### src/rtl/serial_byte_tx.sv
// serial_byte_tx: LSB-first bit-serial transmitter framed by a start bit (0) and a stop bit (1).
// Defining SERIAL_TX_PARITY_EN inserts an even-parity bit between the data bits and the stop bit.
//
// state  | meaning
// IDLE   | line high, TxReady high, waiting for TxStart
// START  | start bit (0) for one bit period
// DATA   | data bits, LSB first, one bit period each
// PARITY | even-parity bit (only with SERIAL_TX_PARITY_EN)
// STOP   | stop bit (1); TxDone pulses in its final cycle
module serial_byte_tx #(
  parameter int DATA_W       = 8,
  parameter int CLKS_PER_BIT = 4
) (
  input  logic                          clk,
  input  logic                          reset,
  input  logic [DATA_W-1:0]             TxData,
  input  logic                          TxStart,
  output logic                          TxReady,
  output logic                          TxOut,
  output logic                          TxDone,
  output logic [$clog2(DATA_W+1)-1:0]   BitCount
);

  localparam int BW = $clog2(DATA_W + 1);
  localparam int CW = (CLKS_PER_BIT > 1) ? $clog2(CLKS_PER_BIT) : 1;
  localparam logic [CW-1:0] LAST_TICK = CW'(CLKS_PER_BIT - 1);
  localparam logic [CW-1:0] DONE_TICK = CW'(CLKS_PER_BIT - 2);
  localparam logic [BW-1:0] LAST_BIT  = BW'(DATA_W - 1);
  localparam logic          ONE_TICK  = (CLKS_PER_BIT == 1);

  typedef enum logic [2:0] {IDLE, START, DATA, PARITY, STOP} state_t;

  state_t            state;
  logic [CW-1:0]     tick;
  logic [DATA_W-1:0] shiftReg;
  logic [DATA_W-1:0] shifted;
`ifdef SERIAL_TX_PARITY_EN
  logic              parityBit;
`endif

  assign shifted = shiftReg >> 1;

  always_ff @(posedge clk) begin
    if (reset) begin
      state    <= IDLE;
      tick     <= '0;
      shiftReg <= '0;
      BitCount <= '0;
      TxOut    <= 1'b1;
      TxReady  <= 1'b1;
      TxDone   <= 1'b0;
`ifdef SERIAL_TX_PARITY_EN
      parityBit <= 1'b0;
`endif
    end else begin
      case (state)
        IDLE: begin
          if (TxStart) begin
            shiftReg <= TxData;
            BitCount <= '0;
            tick     <= '0;
            TxOut    <= 1'b0;
            TxReady  <= 1'b0;
            state    <= START;
`ifdef SERIAL_TX_PARITY_EN
            parityBit <= ^TxData;
`endif
          end
        end
        START: begin
          if (tick == LAST_TICK) begin
            tick  <= '0;
            TxOut <= shiftReg[0];
            state <= DATA;
          end else begin
            tick <= tick + 1'b1;
          end
        end
        DATA: begin
          if (tick == LAST_TICK) begin
            tick     <= '0;
            shiftReg <= shifted;
            BitCount <= BitCount + 1'b1;
            if (BitCount == LAST_BIT) begin
`ifdef SERIAL_TX_PARITY_EN
              TxOut <= parityBit;
              state <= PARITY;
`else
              TxOut  <= 1'b1;
              TxDone <= ONE_TICK;
              state  <= STOP;
`endif
            end else begin
              TxOut <= shifted[0];
            end
          end else begin
            tick <= tick + 1'b1;
          end
        end
        PARITY: begin
          if (tick == LAST_TICK) begin
            tick   <= '0;
            TxOut  <= 1'b1;
            TxDone <= ONE_TICK;
            state  <= STOP;
          end else begin
            tick <= tick + 1'b1;
          end
        end
        STOP: begin
          // TxDone is registered, so it is raised one tick ahead of the last stop cycle
          if (tick == LAST_TICK) begin
            tick    <= '0;
            TxDone  <= 1'b0;
            TxReady <= 1'b1;
            state   <= IDLE;
          end else begin
            tick   <= tick + 1'b1;
            TxDone <= (tick == DONE_TICK);
          end
        end
        default: state <= IDLE;
      endcase
    end
  end

endmodule

### config.mk
export PLATFORM = asap7
export DESIGN_NAME = serial_byte_tx
export DESIGN_NICKNAME = d
export VERILOG_FILES = /design/src/rtl/serial_byte_tx.sv
export SDC_FILE = /design/constraint.sdc
export NUM_CORES = 1
export LEC_CHECK = 0
export BUFFER_PORTS_ARGS = -buffer_cell BUFx3_ASAP7_75t_R
export CORE_MARGIN = 1.5
export CORE_UTILIZATION = 59
export CORNER = TC
export CTS_BUF_LIST = BUFx4_ASAP7_75t_R BUFx8_ASAP7_75t_R
export DETAILED_ROUTE_END_ITERATION = 8
export PLACE_DENSITY = 0.8
export SYNTH_ARGS = -nofsm -noshare
export SYNTH_HDL_FRONTEND = slang
export SYNTH_SLANG_ARGS = --single-unit
### constraint.sdc
# times in ps, capacitances in fF
create_clock -name clk -period 290 [get_ports clk]
set_clock_uncertainty 20 [all_clocks]
set_input_delay 87 -clock clk [delete_from_list [all_inputs] [get_ports clk]]
set_output_delay 87 -clock clk [all_outputs]
set_load 0.5 [all_outputs]
# Word level (Yosys, flattened, before mapping)
# Index checks and enable logic that the tools add are counted.
# totals
regBits	20
in_bits	11
out_inout_bits	7
# op_classes
n_addsub	2
n_eq_ne	13
muxes	28
n_reduce_logical	13
# ops
operator	n
$mux W3	6
$mux W8	2
$pmux W8 S2	1
$pmux W3 S5	1
$ne A2 B2 Y1 const B	6
$mux W1	9
$mux W4	2
$pmux W4 S2	1
$eq A3 B2 Y1 const B	2
$reduce_and A3 Y1	2
$reduce_and A6 Y1	1
$reduce_bool A2 Y1	3
$reduce_and A5 Y1	1
$add A4 B1 Y4 const B	1
$eq A2 B2 Y1 const B	2
$eq A4 B3 Y1 const B	1
$mux W2	2
$pmux W1 S4	1
$pmux W2 S2	1
$reduce_and A4 Y1	1
$reduce_bool A4 Y1	1
$reduce_or A4 Y1	1
$eq A3 B1 Y1 const B	1
$eq A3 B3 Y1 const B	1
other kinds (6)	6

# Logic depth before layout (Yosys ltp)
# Gate-level depths: netlist of run 1.
# depth
ltp_word	4
mapped_depth	6

# Worst setup path before layout of run 1
# Ideal clock, no wire load.
# synth_path
path_type	reg2reg
from	register tick[1]
to	register BitCount[2]
setup_ps	21.6
arrival_ps	205.3
required_ps	248.4
setup_slack_ps	43.1
stages_incl_launch_ff	5
synth_period_minus_slack_ps	246.9
cell_sequence	DFFHQNx1 > OR3x2 > OR3x1 > OR4x1 > AOI21x1
# synth_via
elab_chain_cells	3
# synth_rtl
item	line	rtl
start: declaration	34	logic [CW-1:0] tick;
start signal: assignment	76	tick <= tick + 1'b1;
start signal: assignment	97	tick <= tick + 1'b1;
start signal: assignment	107	tick <= tick + 1'b1;
$eq A2 B2 Y1	80	if (tick == LAST_TICK) begin
$ne A2 B2 Y1 (no line)	--	
$reduce_and A3 Y1 (no line)	--	
end signal: assignment	83	BitCount <= BitCount + 1'b1;
end: declaration	21	output logic [$clog2(DATA_W+1)-1:0] BitCount
# Every way passes these cells.
# A chain may end at the register's enable or synchronous reset.

# Worst setup path after layout of run 1
# layout_path
from	register BitCount[0]
to	output port BitCount[0]
# No word-level cell between the ends.

==> results of run 1 <==
power groups by stage:
stage | clock network [W] | logic, W | registers (W)
after CTS | 0.0000477 | 0.0000383 | 0.0000934
final | 0.0000472 | 0.0000382 | 0.0000934
after floorplan | 0 | 0.0000326 | 0.0000958
after global placement | 0 | 0.0000377 | 0.0000967
after detailed placement | 0 | 0.0000382 | 0.0000968
after global routing | 0.0000504 | 0.0000399 | 0.0000938
layout make-up:
class / count / area [µm²] / share of cell area [%]
Timing Repair Buffer: 24 / 2.10 / 10.6
Clock inverter: 1 / 0.0729 / 0.367
Clock buffer: 3 / 0.306 / 1.54
Sequential cell: 20 / 5.83 / 29.3
Multi-Input combinational cell: 89 / 9.56 / 48.1
Tap cell: 38 / 1.11 / 5.58
Inverter: 20 / 0.889 / 4.48
sequential cells by signal, indices dropped and copies added (netlist names):
| register | count |
|---|---|
| shiftReg | 8 |
| BitCount | 4 |
| TxOut | 1 |
| tick | 2 |
| TxDone | 1 |
| TxReady | 1 |
| state | 3 |
path summary, 6_finish.rpt:
| path | end | depth (start not counted) |
|---|---|---|
| worst min-delay path | state[1] | 2 |
| worst max-delay path | BitCount[0] | 2 |
| worst min register to register | shiftReg[3] | 1 |
| worst max register to register | tick[1] | 5 |
worst reg2reg max path: stages (launching register included):
cell,delay [ps]
DFFHQNx1,59
BUFx3,41
NAND2x1,35
AND2x2,29
OR5x2,56
OAI21x1,10
cell families (layout without fill, tap and decap cells):
logic type,count (synthesis),after routing,share of synthesized area (%)
AOI/OAI and AO/OA,47,47,32.7
DFF,20,20,33.9
and+or+nand+nor,41,41,22.0
xor gates and xnor gates,1,1,0.933
buffers and inverters,28,48,10.4
cells in the final DEF, fill, tap and decap left out, types with 2 or more instances in the layout:
cell type,instances
BUFx4,3
BUFx3,24
NAND2x1,9
AND3x1,3
AO21x1,9
OR4x1,3
INVx1,19
AOI211x1,7
OAI21x1,4
AOI21x1,8
AND2x2,5
AO221x1,2
DFFHQNx1,20
NOR2x1,4
OR3x1,12
OA21x2,6
OA211x2,10
routing by layer:
layer | track usage [%] | wire length (µm) | up-vias
M1 | - | - | 519
M2 | 13.5 | 124 | 673
M3 | 10.3 | 144 | 67
M4 | 2.13 | 28 | 10
M5 | 1.86 | 11 | 0
M6 | 0 | 0 | 0
M7 | 0 | 0 | -
through the flow:
stage                     utilization, %  worst slack (ps)  total power, W  instance area [µm²]  hold slack (ps)
after floorplan                        -              43.1        0.000128                 17.2             35.3
after global placement              71.1              34.4        0.000134                 19.5             37.6
after detailed placement            71.1              31.7        0.000135                 19.5             37.8
after CTS                           72.5              11.4        0.000179                 19.9             28.5
after global routing                72.5              6.91        0.000184                 19.9             29.3
final                               72.5              12.0        0.000179                 19.9             29.0
==> results.json, run 1 <==
{
  "grt_max_degree": 23,
  "internal_power_w": 0.000129,
  "p_seq_share_pct": 52.2,
  "maxSlewHeadroom_pct": 75.4,
  "cp-end-kind": "primary output",
  "sw_frac_of_total_pct": 28.1,
  "clkSlewWorstSetupHoldPaths_ps": 24,
  "cts_hold_buf": 0,
  "cpPeakStageDelay_ps": 77,
  "io-pin-count": 18,
  "final_layout_size_suffix_gt1_share_pct": 35.7,
  "firstDrtPassIters": 3,
  "yosysTopAreaCell": "DFFHQNx1",
  "post-route-period-util_pct": 95.9,
  "yosysSeqAreaShare_pct": 33.9,
  "start_util_pct": 62.7,
  "ys.flop_type": "DFFHQNx1",
  "avgSynthCellArea_um2": 0.125,
  "cts_tree": "built",
  "grt_use_total_pct": 5.68,
  "netlist_area_um2": 17.2,
  "crit_start": "BitCount[0]",
  "drt_iter0_drc": 41,
  "die_x_um": 8.40,
  "ys_types": 28,
  "rsz0062_at_grt": "false",
  "grt_pass1_vias": 1198,
  "crit_arrival_ps": 171,
  "h-tree-depth": 1,
  "synth_top_area_share_pct": 33.9,
  "ys_async_sr_fraction_pct": 0,
  "dp_cells": 191,
  "instances_no_fill": 195,
  "crit_chain": "INVx1 -> BUFx3",
  "p_per_area_mw_per_mm2": 9000,
  "post-route-drc-count": 0,
  "final-setup-viol-count": 0,
  "cp.required_ps": 183,
  "hold_viol_final": 0,
  "drt_wl_total_um": 307,
  "cp_slowest_cell": "DFFHQNx1",
  "wl_per_cell_um": 1.57,
  "status": "complete, no violations",
  "fmax_mhz": 3600,
  "vias_per_cell": 6.51,
  "yosys_warnings": 1,
  "root_buffer": "BUFx4",
  "port_buffers": 17,
  "vdd_ir_drop_max_mv": 4.70,
  "max-clock-path-buffers": 2,
  "min_from": "reset",
  "fillers": 143,
  "area_growth_pct": 15.6,
  "cts_buffers": 3,
  "drtAntennaViolNets": 0,
  "grt_pass1_wl_um": 524,
  "synth_area_leaders": "DFFHQNx1 (34%), AOI211x1 (7.1%), OA211x2 (6.8%)",
  "r2r_slack_ps": 28,
  "antenna_cells": 0,
  "syn_nets": 148,
  "maxCapViolCount": 0,
  "cts_setup_buffers": 0,
  "clkPwrFrac_pct": 26.4,
  "die-area_um2": 70.5,
  "crit_family": "flip-flops",
  "maxSlewViolCount": 0,
  "core_um2": 27.4,
  "fin_nets": 169,
  "clock_latency_ps": 53,
  "vias": 1269,
  "postSynthCellCount": 137,
  "finalWeightedCongestion": 0.494,
  "cts_resized": 0,
  "die_h_um": 8.40,
  "switchingPower_w": 0.0000502,
  "hold_path_class": "in2reg",
  "worst-path-buf-inv": 2,
  "synth_commonest_cells": "DFFHQNx1 (20), INVx1 (19), OR3x1 (12), OA211x2 (10)",
  "dp_hpwl_um": 239,
  "combinationalPowerShare_pct": 21.4,
  "finalSetupTns_ps": 0,
  "power_leakage_nw": 17.6,
  "cp_max_fo": 7,
  "crit_type": "reg2out",
  "fin_crit_ps": 278,
  "synth-seq-cells": 20,
  "worstMarginPinSlew_ps": 78.6,
  "grt_remaining_overflow": 0,
  "yosysMostFrequentCell": "DFFHQNx1",
  "cts.sinks": 20,
  "cp-start-kind": "flip-flop",
  "rows": 19,
  "r2r-start": "state[1]"
}
(Power assumes the default switching activity.)
==> run 2, diff against run 1 <==
--- a/config.mk
+++ b/config.mk
@@ -7,11 +7,11 @@
 export LEC_CHECK = 0
 export BUFFER_PORTS_ARGS = -buffer_cell BUFx3_ASAP7_75t_R
 export CORE_MARGIN = 1.5
-export CORE_UTILIZATION = 59
+export CORE_UTILIZATION = 40
 export CORNER = TC
 export CTS_BUF_LIST = BUFx4_ASAP7_75t_R BUFx8_ASAP7_75t_R
 export DETAILED_ROUTE_END_ITERATION = 8
-export PLACE_DENSITY = 0.8
+export PLACE_DENSITY = 0.58
 export SYNTH_ARGS = -nofsm -noshare
 export SYNTH_HDL_FRONTEND = slang
 export SYNTH_SLANG_ARGS = --single-unit
==> run 2 against run 1 <==
Against the previous run: combinational power increased by 1%; critical path depth unchanged; flip-flop and latch count unchanged; cell count increased by 5.6%; clock power increased by 19%; critical path type unchanged.
==> results.json, run 2 (same netlist as run 1, synthesis figures left out) <==
{
  "drt_wl_total_um": 318,
  "rows": 23,
  "cp_max_fo": 7,
  "p_per_area_mw_per_mm2": 9190,
  "cts.sinks": 20,
  "final-setup-viol-count": 0,
  "wl_m4_um": 24,
  "crit_arrival_ps": 170,
  "clock_latency_ps": 52,
  "cpPeakStageDelay_ps": 77,
  "cts_tree": "built",
  "cp-end-kind": "primary output",
  "cp_slowest_cell": "DFFHQNx1",
  "cts_hold_buf": 0,
  "vias": 1295,
  "finalWorstSetupSlack_ps": 12.8,
  "drt_iter0_drc": 23,
  "r2r-start": "state[0]",
  "fin_nets": 172,
  "reg_top3": "shiftReg: 8 flops, BitCount: 4 flops, state: 3 flops",
  "maxSlewHeadroom_pct": 78.4,
  "layout.cells.most_common": "BUFx3",
  "pre_cts_slack_ps": 31.0,
  "crit_type": "reg2out",
  "maxCapViolCount": 0,
  "area_growth_pct": 19.1,
  "io-pin-count": 18,
  "die_x_um": 9.56,
  "fillers": 226,
  "start_util_pct": 42.4,
  "r2r_slack_ps": 38,
  "cp.required_ps": 183,
  "fmax_mhz": 3610,
  "grt_pass1_wl_um": 540,
  "final_cell_mix": "BUFx3 (27), DFFHQNx1 (20), INVx1 (19)",
  "min_path_cells": 2,
  "regMostFlops": "shiftReg",
  "reg2reg_to": "shiftReg[4]",
  "crit_family": "flip-flops",
  "h-tree-depth": 1,
  "route.m3.wl_um": 152,
  "rsz0062_at_grt": "false",
  "wl_m2_um": 130,
  "finalWeightedCongestion": 0.464,
  "post-route-period-util_pct": 95.6,
  "max-clock-path-buffers": 2,
  "vdd_ir_drop_max_mv": 2.63,
  "dp_hpwl_um": 249,
  "cts_buffers": 3,
  "port_buffers": 17,
  "clkSlewWorstSetupHoldPaths_ps": 23,
  "die_h_um": 9.56,
  "cts_setup_buffers": 0,
  "status": "complete, no violations",
  "worst-path-buf-inv": 2,
  "grt_remaining_overflow": 0,
  "wl_per_cell_um": 1.54,
  "hold_viol_final": 0,
  "grt_use_total_pct": 4.55,
  "drtAntennaViolNets": 0,
  "die-area_um2": 91.3,
  "maxSlewViolCount": 0,
  "firstDrtPassIters": 3,
  "vias_per_cell": 6.29,
  "cp-start-kind": "flip-flop",
  "hold_path_class": "in2reg",
  "power_leakage_nw": 18.4,
  "finalSetupTns_ps": 0,
  "grt_pass1_vias": 1228,
  "core_um2": 40.6,
  "root_buffer": "BUFx4",
  "min_from": "reset",
  "largest_reg_flops": 8,
  "worstMarginPinSlew_ps": 69.0,
  "final_layout_size_suffix_gt1_share_pct": 36.9,
  "antenna_cells": 0,
  "fin_crit_ps": 277,
  "grt_max_degree": 12,
  "post-route-drc-count": 0,
  "crit_chain": "INVx1 -> BUFx3",
  "rr_worst_depth": 4,
  "whs_endpoint": "tick[0]",
  "cts_resized": 0
}
[run 2: metrics by stage]
step / power (W) / area, µm² / util, % / hold WS (ps) / std cells
2_1_floorplan: 0.000128 / 17.2 / - / 35.3 / 137
3_3_place_gp: 0.000135 / 20.0 / 49.3 / 37.7 / 202
3_5_place_dp: 0.000135 / 20.0 / 49.3 / 38.0 / 202
4_1_cts: 0.000189 / 20.5 / 50.4 / 27.2 / 206
5_1_grt: 0.000194 / 20.5 / 50.4 / 27.2 / 206
6_report: 0.000188 / 20.5 / 50.4 / 28.4 / 206
[run 2: report_power, final]
part	leakage (nW)	switching, W	internal (W)	total (W)
sequential	4.46	0.00000408	0.0000891	0.0000932
combinational	13.4	0.0000192	0.0000193	0.0000386
clock	0.597	0.0000261	0.0000303	0.0000564
[run 2: layout make-up]
type	count	area (µm²)	area share (%)
flip-flops and latches	20	5.83	28.5
inverters	20	0.889	4.34
well taps	46	1.34	6.55
repair buffers	27	2.36	11.5
clock buffers	4	0.481	2.35
multi-input cells	89	9.56	46.7
[run 2: layer usage]
metal	vias to the layer above	part of all wire [%]	global-route usage (%)
M5	0	3.1	1.42
M1	525	-	-
M6	0	0	0
M7	-	0	0
M2	698	41	10.3
M3	60	48	8.62
M4	12	7.5	1.87
[run 2: worst max path at each step]
stage | startpoint | endpoint | slack [ps] | cells past startpoint
floorplan | tick[1] | BitCount[2] | 43 | 4
global placement | TxStart | shiftReg[3] | 32 | 5
CTS | BitCount[0] | BitCount[0] | 12 | 2
detailed placement | TxStart | shiftReg[4] | 31 | 5
finish | BitCount[0] | BitCount[0] | 13 | 2
global route | BitCount[0] | BitCount[0] | 6 | 2
[run 2: worst reg2reg max path, stage by stage (launching register included)]
cell      delay (ps)
DFFHQNx1          80
NAND2x2           40
AOI21x1           34
OA211x2           50
AOI211x1          15
